File: config.mk
export PLATFORM = ihp-sg13g2
export DESIGN_NAME = wb_arbiter
export DESIGN_NICKNAME = d
export VERILOG_FILES = /design/src/rtl/wb_pkg.sv /design/src/rtl/wb_fifo.sv /design/src/rtl/wb_arbiter.sv
export SDC_FILE = /design/constraint.sdc
export NUM_CORES = 1
export LEC_CHECK = 0
export ABC_AREA = 1
export BUFFER_PORTS_ARGS = -buffer_cell sg13g2_buf_2
export CAP_MARGIN = 20
export CORE_UTILIZATION = 58
export CTS_CLUSTER_SIZE = 4
export DETAILED_ROUTE_END_ITERATION = 6
export PLACE_DENSITY_LB_ADDON = 0.3
export SYNTH_ARGS = -nofsm -noshare
export SYNTH_HDL_FRONTEND = slang
export SYNTH_SLANG_ARGS = --single-unit
export TNS_END_PERCENT = 10
File: constraint.sdc
create_clock -name clk -period 1.75 [get_ports clk]
set_input_delay 0.175 -clock clk [delete_from_list [all_inputs] [get_ports clk]]
set_output_delay 0.175 -clock clk [all_outputs]
set_load 0.005 [all_outputs]
File: src/rtl/wb_pkg.sv
// Shared types and constants for the writeback arbiter and its per-port FIFOs.
package wb_pkg;

  localparam int NUM_SRC = 4;
  localparam int ADDR_W  = 5;
  localparam int DATA_W  = 32;

  // Register 0 is hard-wired; writes to it are dropped at the input.
  localparam logic [ADDR_W-1:0] REG_ZERO = '0;

  typedef struct packed {
    logic [ADDR_W-1:0] addr;
    logic [DATA_W-1:0] data;
  } wb_entry_t;

endpackage

File: src/rtl/wb_fifo.sv
// Synchronous FIFO of writeback entries, one instance per producer port.
// Optional macro WB_PENDING_MASK_EN exposes the storage and per-slot occupancy
// so the top level can build a pending-register mask.
module wb_fifo
  import wb_pkg::*;
#(
  parameter int DEPTH = 2
) (
  input  logic      clk,
  input  logic      rst,
  input  logic      push,
  input  wb_entry_t push_entry,
  input  logic      pop,
  output logic      full,
  output logic      empty,
  output wb_entry_t head
`ifdef WB_PENDING_MASK_EN
  ,
  output wb_entry_t        entries [DEPTH],
  output logic [DEPTH-1:0] entry_valid
`endif
);

  localparam int IDX_W = $clog2(DEPTH);
  localparam int PTR_W = IDX_W + 1;

  logic [PTR_W-1:0] wr_ptr;
  logic [PTR_W-1:0] rd_ptr;
  wb_entry_t        mem [DEPTH];

  // Extra MSB distinguishes full from empty when the index bits match.
  assign empty = (wr_ptr == rd_ptr);
  assign full  = (wr_ptr[IDX_W] != rd_ptr[IDX_W]) &&
                 (wr_ptr[IDX_W-1:0] == rd_ptr[IDX_W-1:0]);
  assign head  = mem[rd_ptr[IDX_W-1:0]];

  // Pointer update; a push into a full FIFO is ignored.
  always_ff @(posedge clk) begin
    // NOTE: state registers use non-blocking assignments so every flop samples pre-edge values.
    if (rst) begin
      wr_ptr <= '0;
      rd_ptr <= '0;
    end else begin
      if (push && !full) wr_ptr <= wr_ptr + PTR_W'(1);
      if (pop && !empty) rd_ptr <= rd_ptr + PTR_W'(1);
    end
  end

  // Entry storage.
  always_ff @(posedge clk) begin
    // NOTE: storage is deliberately not reset; the pointers alone decide which slots are live.
    if (push && !full) mem[wr_ptr[IDX_W-1:0]] <= push_entry;
  end

`ifdef WB_PENDING_MASK_EN
  assign entries = mem;

  // A slot is live when its distance from the read index is below the fill count.
  always_comb begin
    logic [PTR_W-1:0] count;
    logic [IDX_W-1:0] offset;
    count       = wr_ptr - rd_ptr;
    offset      = '0;
    entry_valid = '0;
    for (int j = 0; j < DEPTH; j++) begin
      offset         = IDX_W'(j) - rd_ptr[IDX_W-1:0];
      entry_valid[j] = ({1'b0, offset} < count);
    end
  end
`endif

endmodule

File: src/rtl/wb_arbiter.sv
// Writeback front end: four valid/ready producers, per-port FIFOs, round-robin
// arbitration into a single registered register-file write port.
// Optional macro WB_PENDING_MASK_EN adds the pendingMask hazard output.
module wb_arbiter
  import wb_pkg::*;
#(
  parameter int FIFO_DEPTH = 2
) (
  input  logic               clk,
  input  logic               rst,
  input  logic [NUM_SRC-1:0] srcValid,
  output logic [NUM_SRC-1:0] srcReady,
  input  logic [ADDR_W-1:0]  srcAddr0,
  input  logic [ADDR_W-1:0]  srcAddr1,
  input  logic [ADDR_W-1:0]  srcAddr2,
  input  logic [ADDR_W-1:0]  srcAddr3,
  input  logic [DATA_W-1:0]  srcData0,
  input  logic [DATA_W-1:0]  srcData1,
  input  logic [DATA_W-1:0]  srcData2,
  input  logic [DATA_W-1:0]  srcData3,
  output logic               wbEnable,
  output logic [ADDR_W-1:0]  wbAddr,
  output logic [DATA_W-1:0]  wbData,
  output logic               busy
`ifdef WB_PENDING_MASK_EN
  ,
  output logic [31:0]        pendingMask
`endif
);

  localparam int RR_W = $clog2(NUM_SRC);

  wb_entry_t          src_entry  [NUM_SRC];
  wb_entry_t          fifo_head  [NUM_SRC];
  logic [NUM_SRC-1:0] fifo_full;
  logic [NUM_SRC-1:0] fifo_empty;
  logic [NUM_SRC-1:0] push;
  logic [NUM_SRC-1:0] pop;
  logic [RR_W-1:0]    rr_ptr;
  logic [RR_W-1:0]    grant;
  logic               grant_valid;

`ifdef WB_PENDING_MASK_EN
  wb_entry_t             fifo_entries     [NUM_SRC][FIFO_DEPTH];
  logic [FIFO_DEPTH-1:0] fifo_entry_valid [NUM_SRC];
`endif

  assign src_entry[0] = '{addr: srcAddr0, data: srcData0};
  assign src_entry[1] = '{addr: srcAddr1, data: srcData1};
  assign src_entry[2] = '{addr: srcAddr2, data: srcData2};
  assign src_entry[3] = '{addr: srcAddr3, data: srcData3};

  // Ready depends only on FIFO state, never on srcValid.
  assign srcReady = ~fifo_full;

  for (genvar g = 0; g < NUM_SRC; g++) begin : g_src
    // Writes to r0 complete the handshake but are never queued.
    assign push[g] = srcValid[g] && !fifo_full[g] && (src_entry[g].addr != REG_ZERO);

    wb_fifo #(.DEPTH(FIFO_DEPTH)) u_fifo (
      .clk        (clk),
      .rst        (rst),
      .push       (push[g]),
      .push_entry (src_entry[g]),
      .pop        (pop[g]),
      .full       (fifo_full[g]),
      .empty      (fifo_empty[g]),
      .head       (fifo_head[g])
`ifdef WB_PENDING_MASK_EN
      ,
      .entries    (fifo_entries[g]),
      .entry_valid(fifo_entry_valid[g])
`endif
    );
  end

  // Round-robin pick: first non-empty FIFO scanning upward from rr_ptr.
  always_comb begin
    logic [RR_W-1:0] idx;
    // NOTE: every always_comb output gets a default first so no path can infer a latch.
    grant_valid = 1'b0;
    grant       = rr_ptr;
    idx         = rr_ptr;
    for (int k = 0; k < NUM_SRC; k++) begin
      idx = rr_ptr + RR_W'(k);
      if (!grant_valid && !fifo_empty[idx]) begin
        grant_valid = 1'b1;
        grant       = idx;
      end
    end
  end

  assign pop = grant_valid ? (NUM_SRC'(1) << grant) : '0;

  // Output register and round-robin pointer; address/data hold when idle.
  always_ff @(posedge clk) begin
    if (rst) begin
      wbEnable <= 1'b0;
      wbAddr   <= '0;
      wbData   <= '0;
      rr_ptr   <= '0;
    end else if (grant_valid) begin
      wbEnable <= 1'b1;
      wbAddr   <= fifo_head[grant].addr;
      wbData   <= fifo_head[grant].data;
      rr_ptr   <= grant + RR_W'(1);
    end else begin
      wbEnable <= 1'b0;
    end
  end

  assign busy = !(&fifo_empty) || wbEnable;

`ifdef WB_PENDING_MASK_EN
  // Registers with a write still queued or currently being presented.
  always_comb begin
    pendingMask = '0;
    for (int s = 0; s < NUM_SRC; s++) begin
      for (int e = 0; e < FIFO_DEPTH; e++) begin
        if (fifo_entry_valid[s][e]) pendingMask[fifo_entries[s][e].addr] = 1'b1;
      end
    end
    if (wbEnable) pendingMask[wbAddr] = 1'b1;
    pendingMask[0] = 1'b0;
  end
`endif

endmodule
==> summary.txt, run 1 <==
Status
  • Failing checks: max-fanout violations, negative setup slack
  • Status: finished, violations left

Routing
  • Final WL: 100000 microns
  • Via density: 6.58
  • Routed len/inst: 35.1 microns
  • Antenna Nets Post-Route: 0
  • First-pass iteration count of the detailed router: 7
  • Vias post-DR: 18800
  • DRC: 0
  • DR iter-0 viols: 2179

Floorplanning
  • Boundary Pins: 197
  • Die Area: 70600 sq um
  • Row count: 60
  • Initial Util: 0.591
  • DIE HEIGHT: 266 microns
  • Die width: 266 microns
  • Placeable core region: 52300 sq um
  • Well tap count: 0

Synthesis
  • Top cells by count, synth: dfrbpq_1 (356), nand2_1 (243), o21ai_1 (242)
  • Synth warn: 1
  • Cell count after synthesis: 1872
  • Sequential share of the synthesized area: 0.565
  • Dominant cell type by area after synthesis: dfrbpq_1
  • Cell area after synthesis: 30900 sq um
  • Mapped Avg Cell Area: 16.5 sq um
  • Top-area cell type share of the netlist area: 0.565
  • Area contributors post-synth: dfrbpq_1 (56%), mux2_1 (7.6%), o21ai_1 (7.1%), nand2_1 (5.7%), nor2_1 (5.3%)
  • Most used DFF post-synth: dfrbpq_1
  • Synth unique cells: 24
  • Most frequently used cell type in the post-synthesis netlist: dfrbpq_1
  • #FFs+latches synth: 356

Cells and area
  • Share of layout cells above drive strength 1: 0.173
  • Final non-filler cell total: 2860
  • Final core occ: 0.861
  • N_diodes: 0
  • Syn-to-layout area delta: 45.6%
  • Layout Nets: 3009
  • Design area: 45000 sq um

Place
  • Setup Slack @ Placement: -0.169 ns
  • Dpl cells: 2540
  • Area post-placement: 36300 sq um
  • Routability cong.: 0.512
  • Port Buffers: 196
  • DP Wirelength: 55100 microns

Timing
  • Max-slew violation count: 0
  • Slew at the pin closest to its max-slew limit: 0.321 ns
  • RSZ-0062 raised after global routing: true
  • Final Setup Violations: 59
  • Hold_ws: 0.0456 ns
  • Post-Route Setup TNS: -27.75 ns
  • Max_slew headroom: 0.872
  • FMAX: 419 MHz
  • Fin crit period: 2.39 ns
  • Skew final: 0.0120 ns
  • Max-fanout violation count: 1
  • Endpoints failing hold: 0
  • Period utilization: 1.36
  • Worst Setup Slack, final: -0.636 ns

Clocking
  • CTS tree: built
  • Clock latency at the later pin of the worst-skew pair: 0.41 ns
  • H-tree Lvls: 4
  • Clk sinks: 356
  • Clock tree buffer depth: 3
  • Clock transition at the registers of the reported paths: 0.02 ns
  • Root Driver: buf_8
  • CTS buffer count: 106

Worst setup path
  • Reg2reg end: wbData[19]$_SDFFE_PP0P_
  • CP arrival: 2.66 ns
  • CP Data Required Time: 2.02 ns
  • Reg2reg path depth: 20
  • CP startpoint: g_src[3].u_fifo.wr_ptr[0]$_SDFFE_PP0P_
  • Reg-to-reg critical path startpoint: g_src[3].u_fifo.wr_ptr[0]$_SDFFE_PP0P_
  • CP Capture Type: register
  • Reg2reg setup slack: -0.64 ns
  • Critical path class: register to register
  • Worst setup SP type: register
  • Critical Path Fanout Max: 7

GRT
  • Largest net degree at the start of global routing: 17
  • Initial antenna violation count: 0
  • GRT Resource Usage Total: 0.164
  • First-pass GRT wire length: 131000 microns
  • Total grt overflow: 0
  • Vias in the first global route: 17000

Min path
  • Hold worst-path end: g_src[0].u_fifo.mem[1][36]$_DFFE_PP_
  • Hold depth: 3
  • Hold_sp: srcAddr0[4]
  • Worst hold path type: primary input to register

Power and ir drop
  • Pwr Density: 1060 nW/um^2
  • Total power: 47.5 mW
  • Peak supply drop: 20.0 mV
  • Leakage: 968 nW

Job
  • MaxCap Viol Count: 0
[sequential cells by signal, summed over array words and instances (netlist names), named ones only]
register / flops
rr_ptr: 2
wbData: 32
wbEnable: 1
wbAddr: 5
g_src.u_fifo.mem: 296
g_src.u_fifo.wr_ptr: 8
g_src.u_fifo.rd_ptr: 8
[cells in the final DEF (no fill, tap or decap), types with 3 or more instances in the layout]
cell type / n
a21oi_1: 145
and2_1: 3
buf_1: 196
buf_16: 114
buf_2: 255
buf_4: 17
buf_8: 37
dfrbpq_1: 345
dfrbpq_2: 11
dlygate4sd3_1: 143
inv_1: 172
inv_2: 3
mux2_1: 130
nand2_1: 215
nand2_2: 32
nand2b_1: 22
nand3_1: 136
nor2_1: 211
nor2_2: 19
nor2b_1: 20
nor2b_2: 4
nor3_1: 10
o21ai_1: 242
tiehi: 356
xnor2_1: 12
xor2_1: 6
[cell type report]
class	count	area, sq um
inverter	175	958
clock buffer	113	5100
multi-input combinational	1211	11600
timing repair buffer	649	7260
sequential	356	17500
tie	356	2580
fill	1377	7280
[what timing repair did]
action / CTS / global route
setup buffers: 33 / 35
resized for setup: 47 / 100
pin swaps: 41 / 56
hold endpoints to repair: 270 / 2
hold buffers: 142 / 1
setup endpoints to repair: 51 / 125
[logic make-up (layout without fill, tap and decap cells)]
group / after synthesis / in the layout / share of synthesized area
AOI/OAI and AO/OA: 389 / 389 / 0.114
xor gates and xnor gates: 18 / 18 / 0.00846
buffers and inverters: 304 / 937 / 0.0650
DFF: 356 / 356 / 0.565
muxes: 130 / 130 / 0.0764
other: 1 / 356 / 0.000235
and+or+nand+nor: 674 / 674 / 0.171
[routing by layer]
layer | up-vias | wire, microns | GRT usage
Metal5 | - | 522 | 0
Metal2 | 8777 | 45600 | 0.415
Metal1 | 8036 | - | -
Metal4 | 122 | 16000 | 0.0345
Metal3 | 1876 | 38200 | 0.229
[worst max-delay path, stage by stage (launching register included)]
cell and delay, ns:
dfrbpq_2 0.20, xnor2_1 0.12, buf_1 0.12, nand3_1 0.20
nand2_1 0.13, nand2_1 0.12, nand2_2 0.08, nand3_1 0.15
buf_1 0.11, nand3_1 0.06, buf_1 0.10, nand2_2 0.07
nand2_2 0.04, nand2_2 0.09, buf_8 0.11, buf_8 0.08
buf_16 0.08, nand3_1 0.04, nand3_1 0.16, nor2b_2 0.11
nor2b_1 0.07
[how the worst max path moves through the flow]
stage               cells past startpoint                       to
floorplan                              14   wbData[5]$_SDFFE_PP0P_
global placement                       14  wbData[18]$_SDFFE_PP0P_
detailed placement                     17  wbData[22]$_SDFFE_PP0P_
CTS                                    14  wbData[27]$_SDFFE_PP0P_
global route                           20  wbData[23]$_SDFFE_PP0P_
finish                                 20  wbData[19]$_SDFFE_PP0P_
[report_power, final]
| group | internal (mW) | switching (mW) |
|---|---|---|
| Clock | 9.29 | 3.63 |
| Sequential | 15.6 | 1.46 |
| Combinational | 7.32 | 10.2 |
(Power assumes the default switching activity.)
==> inputs of run 2 (changes only) <==
--- a/config.mk
+++ b/config.mk
@@ -11,6 +11,7 @@
 export CORE_UTILIZATION = 58
 export CTS_CLUSTER_SIZE = 4
 export DETAILED_ROUTE_END_ITERATION = 6
+export GPL_TIMING_DRIVEN = 0
 export PLACE_DENSITY_LB_ADDON = 0.3
 export SYNTH_ARGS = -nofsm -noshare
 export SYNTH_HDL_FRONTEND = slang
==> summary.txt, run 2 (synthesized netlist as in run 1, its figures left out) <==
Status
  • Status: finished, violations left
  • Failing checks: max-fanout violations, negative setup slack

Floorplanning
  • Row count: 60 (unchanged)
  • Die width: 266 microns (unchanged)
  • DIE HEIGHT: 266 microns (unchanged)
  • Initial Util: 0.591 (unchanged)
  • Placeable core region: 52300 sq um (unchanged)
  • Boundary Pins: 197 (unchanged)
  • Well tap count: 0 (unchanged)
  • Die Area: 70600 sq um (unchanged)

Place
  • DP Wirelength: 58800 microns (+6.8%)
  • Port Buffers: 195 (-0.51%)
  • Area post-placement: 36100 sq um (-0.74%)
  • Routability cong.: 0.504 (-1.6%)

GRT
  • Largest net degree at the start of global routing: 17 (unchanged)
  • Initial antenna violation count: 0 (unchanged)
  • GRT Resource Usage Total: 0.178 (+0.0144)
  • Vias in the first global route: 17600 (+3.5%)
  • Total grt overflow: 0 (unchanged)
  • First-pass GRT wire length: 142000 microns (+8.0%)

Worst setup path
  • Worst-path cell chain: xnor2_1 > nand3_1 > nand2_1 > nand2_1 > nand2_1 > nand3_1 > nand2_1 > nand2_2 > nand3_1 > nand2_2 > buf_8 > buf_16 > buf_16 > buf_1 > buf_16 > buf_16 > nand3_1 > nand3_1 > nor2_1 > nor2_1
  • Reg2reg path depth: 20 (unchanged)
  • CP Data Required Time: 2.04 ns (+0.02 ns)
  • Critical Path Fanout Max: 8 (+1)
  • Worst setup SP type: register
  • Most common cell on crit path: nand3_1
  • Slowest CP cell: xnor2_1
  • Critical path's largest stage delay: 0.23 ns (+0.03 ns)
  • Reg2reg setup slack: -0.77 ns (-0.14 ns)
  • Critical path class: register to register
  • CP arrival: 2.81 ns (+0.15 ns)
  • CP Capture Type: register
  • Reg2reg end: wbData[4]$_SDFFE_PP0P_
  • Reg-to-reg critical path startpoint: g_src[2].u_fifo.rd_ptr[1]$_SDFFE_PP0P_

Clocking
  • Clock latency at the later pin of the worst-skew pair: 0.42 ns (about the same)
  • CTS buffer count: 106 (unchanged)
  • H-tree Lvls: 4 (unchanged)
  • Clock transition at the registers of the reported paths: 0.02 ns (about the same)
  • Root Driver: buf_8
  • CTS tree: built
  • Clk sinks: 356 (unchanged)
  • Clock tree buffer depth: 3 (unchanged)

Min path
  • Hold_sp: srcData3[4]
  • Hold depth: 3 (unchanged)
  • Hold worst-path end: g_src[3].u_fifo.mem[0][4]$_DFFE_PP_
  • Worst hold path type: primary input to register

Timing
  • Fin crit period: 2.52 ns (+0.136 ns)
  • RSZ-0062 raised after global routing: true
  • Max-slew violation count: 0 (unchanged)
  • Endpoints failing hold: 0 (unchanged)
  • Final Setup Violations: 149 (+150%)
  • Max-fanout violation count: 1 (unchanged)
  • FMAX: 397 MHz (-5.4%)
  • Slew at the pin closest to its max-slew limit: 0.387 ns (+0.0668 ns)
  • Period utilization: 1.44 (+0.0779)
  • Hold_ws: 0.0120 ns (-0.0336 ns)
  • Skew final: 0.0141 ns (+0.00205 ns)
  • Max_slew headroom: 0.846 (-0.0266)
  • Worst Setup Slack, final: -0.772 ns (-0.136 ns)

Cells and area
  • Layout Nets: 3011 (+0.066%)
  • Most frequent cells in the layout: tiehi (356), dfrbpq_1 (346), o21ai_1 (242)
  • Final core occ: 0.875 (+0.0146)
  • Max reg flops: 296 (unchanged)
  • N_diodes: 0 (unchanged)
  • Share of layout cells above drive strength 1: 0.180 (+0.00652)
  • Commonest non-fill, non-tap cell in the layout: tiehi
  • Design area: 45700 sq um (+1.7%)
  • Fill count: 1284 (-6.8%)
  • Syn-to-layout area delta: 48.1%

Routing
  • Vias post-DR: 19700 (+4.9%)
  • Final WL: 114000 microns (+14%)
  • First-pass iteration count of the detailed router: 5 (-2)
  • Routed len/inst: 39.9 microns (+14%)
  • DRC: 0 (unchanged)
  • Via density: 6.89 (+4.8%)
  • Antenna Nets Post-Route: 0 (unchanged)
  • DR iter-0 viols: 2568 (+18%)

Power and ir drop
  • Peak supply drop: 27.6 mV (+38%)
  • Leakage: 947 nW (-2.2%)
  • Pwr Density: 1120 nW/um^2 (+5.6%)

Job
  • MaxCap Viol Count: 0 (unchanged)
## run 2: metrics by stage
step	total power, mW	TNS, ns	std cells	worst slack [ns]
after floorplan	24.3	0	2227	0.144
after global placement	28.0	-6.96	2422	-0.310
after detailed placement	29.0	-31.30	2538	-0.827
after CTS	45.3	-7.80	2827	-0.279
after global routing	52.0	-41.13	2862	-0.764
final	51.0	-37.35	2862	-0.772
## run 2: cell type report
type | instances | area [sq um] | share of cell area
Buffer | 126 | 1400 | 0.0305
Clock buffer | 113 | 5100 | 0.112
Inverter | 175 | 963 | 0.0211
Multi-Input combinational cell | 1211 | 11700 | 0.255
Sequential cell | 356 | 17500 | 0.382
Tie cell | 356 | 2580 | 0.0565
Timing Repair Buffer | 525 | 6590 | 0.144
## run 2: repair_timing
action                                 4_1_cts  5_1_grt
setup endpoints to repair                  114      274
resized for setup                          160      143
hold buffers                               142        0
pin swaps                                   71       75
setup buffers                               35       38
endpoints found under the hold margin      279        0
## run 2: per-layer routing
| metal | vias to the layer above | GRT usage | wire, microns |
|---|---|---|---|
| Metal5 | - | 0.00128 | 1110 |
| Metal4 | 129 | 0.0347 | 20500 |
| Metal3 | 2286 | 0.248 | 42500 |
| Metal2 | 9251 | 0.453 | 50100 |
| Metal1 | 8059 | - | - |
## run 2: worst max path at each step
stage	from	to	slack, ns	cells after the start
5_1_grt	g_src[2].u_fifo.rd_ptr[1]$_SDFFE_PP0P_	wbData[4]$_SDFFE_PP0P_	-0.76	20
3_3_place_gp	g_src[0].u_fifo.wr_ptr[0]$_SDFFE_PP0P_	wbData[21]$_SDFFE_PP0P_	-0.31	14
4_1_cts	g_src[0].u_fifo.rd_ptr[1]$_SDFFE_PP0P_	wbData[11]$_SDFFE_PP0P_	-0.28	17
6_report	g_src[2].u_fifo.rd_ptr[1]$_SDFFE_PP0P_	wbData[4]$_SDFFE_PP0P_	-0.77	20
2_1_floorplan	g_src[0].u_fifo.rd_ptr[0]$_SDFFE_PP0P_	wbData[5]$_SDFFE_PP0P_	0.14	14
3_5_place_dp	rr_ptr[0]$_SDFFE_PP0P_	wbData[24]$_SDFFE_PP0P_	-0.83	18
## run 2: power by group
| group | internal (mW) | total [mW] | switching (mW) |
|---|---|---|---|
| Clock | 9.29 | 13.0 | 3.69 |
| Sequential | 15.6 | 17.1 | 1.52 |
| Combinational | 9.31 | 20.9 | 11.6 |
| Total | 34.2 | 51.0 | 16.8 |
## run 2: critical path, delay by kind of cell (launching register included)
family	cells	cell delay (ns)
xor gates and xnor gates	1	0.23
buffers and inverters	6	0.53
DFF	1	0.22
and+or+nand+nor	13	1.40
==> inputs of run 3 (changes only) <==
--- a/config.mk
+++ b/config.mk
@@ -8,12 +8,13 @@
 export ABC_AREA = 1
 export BUFFER_PORTS_ARGS = -buffer_cell sg13g2_buf_2
 export CAP_MARGIN = 20
-export CORE_UTILIZATION = 58
+export CORE_UTILIZATION = 59
 export CTS_CLUSTER_SIZE = 4
 export DETAILED_ROUTE_END_ITERATION = 6
 export GPL_TIMING_DRIVEN = 0
 export PLACE_DENSITY_LB_ADDON = 0.3
 export SYNTH_ARGS = -nofsm -noshare
 export SYNTH_HDL_FRONTEND = slang
+export SYNTH_HIERARCHICAL = 1
 export SYNTH_SLANG_ARGS = --single-unit
 export TNS_END_PERCENT = 10
==> summary.txt, run 3 <==
Synthesis
  • Synth warn: 7 (+6)
  • #FFs+latches synth: 356 (unchanged)
  • Most used DFF post-synth: dfrbpq_1
  • Cell count after synthesis: 2124 (+13%)
  • Area contributors post-synth: dfrbpq_1 (51%), nand2_1 (11%), mux2_1 (7.9%), nand4_1 (4.7%), o21ai_1 (4.0%)
  • Dominant cell type by area after synthesis: dfrbpq_1
  • Sequential share of the synthesized area: 0.513 (-0.0519)
  • Cell area after synthesis: 34000 sq um (+10%)
  • Top-area cell type share of the netlist area: 0.513 (-0.0519)
  • Mapped Avg Cell Area: 16.0 sq um (-2.9%)
  • Synth unique cells: 25 (+4.2%)
  • Top cells by count, synth: nand2_1 (528), dfrbpq_1 (356), inv_1 (220)
  • Most frequently used cell type in the post-synthesis netlist: nand2_1

Clocking
  • CTS tree: built
  • Clk sinks: 356 (unchanged)
  • Clock transition at the registers of the reported paths: 0.02 ns (about the same)
  • H-tree Lvls: 4 (unchanged)
  • Root Driver: buf_8
  • Clock tree buffer depth: 3 (unchanged)
  • Clock latency at the later pin of the worst-skew pair: 0.41 ns (about the same)
  • CTS buffer count: 106 (unchanged)

GRT
  • Initial antenna violation count: 0 (unchanged)
  • Total grt overflow: 0 (unchanged)
  • First-pass GRT wire length: 159000 microns (+12%)
  • Metal2 GRT Util: 0.463 (+0.00964)
  • Metal4 Track Usage GR: 0.0492 (+0.0145)
  • Vias in the first global route: 19700 (+11%)
  • GR peak layer: Metal2
  • Largest net degree at the start of global routing: 17 (unchanged)
  • GRT Resource Usage Total: 0.185 (+0.00639)
  • Metal3 Use GR: 0.250 (+0.00159)

Timing
  • Slew at the pin closest to its max-slew limit: 0.346 ns (-0.0411 ns)
  • Post-Route Setup TNS: -45.66 ns (-8.30 ns)
  • Period utilization: 1.39 (-0.0505)
  • Worst Setup Slack, final: -0.683 ns (+0.0884 ns)
  • FMAX: 411 MHz (+3.6%)
  • Fin crit period: 2.43 ns (-0.0884 ns)
  • Final Setup Violations: 234 (+57%)
  • Skew final: 0.00743 ns (-0.00662 ns)
  • Max_slew headroom: 0.862 (+0.0164)
  • Endpoints failing hold: 0 (unchanged)
  • Hold_ws: 0.00928 ns (-0.00271 ns)
  • Max-slew violation count: 0 (unchanged)
  • RSZ-0062 raised after global routing: true
  • Max-fanout violation count: 1 (unchanged)

Worst setup path
  • Critical path's largest stage delay: 0.22 ns (about the same)
  • Reg-to-reg critical path startpoint: g_src[1].u_fifo/rd_ptr[0]$_SDFFE_PP0P_
  • CP Capture Type: register
  • Critical path class: register to register
  • Worst setup SP type: register
  • Reg2reg path depth: 23 (+15%)
  • Reg2reg setup slack: -0.68 ns (+0.09 ns)
  • Most common cell on crit path: nand2_2
  • Worst-path cell chain: xnor2_1 > nand2_2 > inv_4 > inv_1 > nand2_1 > nand2_2 > nand2_2 > nand2_2 > nor2b_2 > nand3_1 > buf_4 > nand2b_1 > nand2_2 > buf_16 > buf_1 > nor2_2 > buf_8 > buf_16 > buf_8 > nand2_2 > nand3_1 > nor2b_1 > nor2b_2
  • Reg2reg end: wbData[2]$_SDFFE_PP0P_
  • CP Data Required Time: 2.04 ns (about the same)
  • CP arrival: 2.72 ns (-0.09 ns)
  • Slowest CP cell: dfrbpq_2
  • Critical Path Fanout Max: 7 (-1)

Cells and area
  • Area of the multi-input gates: 14000 sq um (+20%)
  • Commonest non-fill, non-tap cell in the layout: nand2_1
  • Max reg flops: 296 (unchanged)
  • Final core occ: 0.882 (+0.00673)
  • Most frequent cells in the layout: nand2_1 (456), tiehi (356), dfrbpq_1 (342)
  • Syn-to-layout area delta: 47.9%
  • Share of layout cells above drive strength 1: 0.248 (+0.0680)
  • Register area: 17500 sq um (about the same)
  • N_diodes: 0 (unchanged)
  • Fill count: 1359 (+5.8%)
  • Layout Nets: 3302 (+9.7%)

Floorplanning
  • Well tap count: 0 (unchanged)
  • Boundary Pins: 197 (unchanged)
  • Die Area: 75700 sq um (+7.2%)
  • Row count: 63 (+5.0%)
  • Placeable core region: 57000 sq um (+9.2%)
  • Initial Util: 0.596 (+0.00526)
  • Die width: 275 microns (+3.5%)
  • DIE HEIGHT: 275 microns (+3.5%)

Routing
  • First-pass iteration count of the detailed router: 5 (unchanged)
  • Via density: 7.11 (+3.1%)
  • DRC: 0 (unchanged)
  • Routed len/inst: 41.0 microns (+2.8%)
  • Vias post-DR: 22500 (+14%)
  • Antenna Nets Post-Route: 0 (unchanged)
  • Final WL: 130000 microns (+14%)
  • DR iter-0 viols: 3228 (+26%)

Place
  • Setup Slack @ Placement: -0.943 ns (-0.116 ns)
  • Port Buffers: 196 (+0.51%)
  • Routability cong.: 0.537 (+6.5%)
  • DP Wirelength: 69000 microns (+17%)

Min path
  • Hold_sp: srcData1[24]
  • Hold depth: 3 (unchanged)
  • Hold worst-path end: g_src[1].u_fifo/mem[1][24]$_DFFE_PP_
  • Worst hold path type: primary input to register

Status
  • Failing checks: max-fanout violations, negative setup slack
  • Status: finished, violations left

Power and ir drop
  • Pwr Density: 1040 nW/um^2 (-6.5%)
  • Leakage: 1040 nW (+9.8%)
  • Peak supply drop: 23.6 mV (-14%)

Job
  • MaxCap Viol Count: 0 (unchanged)
-- run 3: changes by cell type in the layout (fill, tap and decap cells not counted), moves of 66 or more --
| cell | previous run | this run |
|---|---|---|
| a21oi_1 | 145 | 43 |
| nand2_1 | 205 | 456 |
| nand2_2 | 42 | 108 |
| nand4_1 | 0 | 148 |
| nor2_1 | 212 | 26 |
| o21ai_1 | 242 | 150 |
-- run 3: area by class of cell --
type / count / area share
plain buffers: 149 / 0.0423
clock buffers: 122 / 0.103
inverters: 221 / 0.0254
multi-input cells: 1387 / 0.278
flip-flops and latches: 356 / 0.347
tie cells: 356 / 0.0514
repair buffers: 571 / 0.153
-- run 3: power breakdown --
part           switching, mW  internal, mW
Clock                   3.67          9.35
Sequential              1.62          15.8
Combinational           12.2          9.85
-- run 3: logic make-up (layout without fill, tap and decap cells) --
family                 Yosys count  in the layout  synth area share
AO/OA/AOI/OAI                  221            221            0.0617
XOR/XNOR                        14             14           0.00597
AND/OR/NAND/NOR               1004           1004             0.251
flip-flops                     356            356             0.513
other                            5            356           0.00107
buffers and inverters          376           1063            0.0888
multiplexers                   148            148            0.0790
-- run 3: timing repair --
item / CTS / global route
setup buffers: 52 / 32
hold buffers: 147 / 0
cloned: 0 / 0
endpoints found under the hold margin: 288 / 0
pin swaps: 47 / 54
setup endpoints to repair: 336 / 312
gates resized for setup: 264 / 222
-- run 3: through the flow --
stage	instances	power, mW	area, sq um
floorplan	2475	26.1	36600
global placement	2671	29.6	38400
detailed placement	2819	30.9	39500
CTS	3137	46.9	48800
global route	3162	53.2	50300
finish	3162	52.5	50300
-- run 3: metal layers --
layer   wire, microns  up-vias
Metal2          55800    10500
Metal5           1680        -
Metal4          25000      221
Metal3          47300     2755
Metal1              -     8966
-- run 3: how the worst max path moves through the flow --
| stage | end | cells after the start | startpoint |
|---|---|---|---|
| after global placement | register | 19 | g_src[3].u_fifo/wr_ptr[0]$_SDFFE_PP0P_ |
| after global routing | wbData[13]$_SDFFE_PP0P_ | 23 | g_src[1].u_fifo/rd_ptr[0]$_SDFFE_PP0P_ |
| after CTS | wbData[26]$_SDFFE_PP0P_ | 21 | g_src[3].u_fifo/wr_ptr[0]$_SDFFE_PP0P_ |
| final | wbData[2]$_SDFFE_PP0P_ | 23 | g_src[1].u_fifo/rd_ptr[0]$_SDFFE_PP0P_ |
| after floorplan | g_src[0].u_fifo/rd_ptr[1]$_SDFFE_PP0P_ | 22 | g_src[1].u_fifo/wr_ptr[0]$_SDFFE_PP0P_ |
| after detailed placement | wbData[26]$_SDFFE_PP0P_ | 23 | g_src[3].u_fifo/wr_ptr[0]$_SDFFE_PP0P_ |
-- run 3: worst max-delay path: cells and delay by family (launching register included) --
family	cells	cell delay (ns)
xor+xnor	1	0.14
simple gates	14	1.29
buf+inv	8	0.66
flops	1	0.22
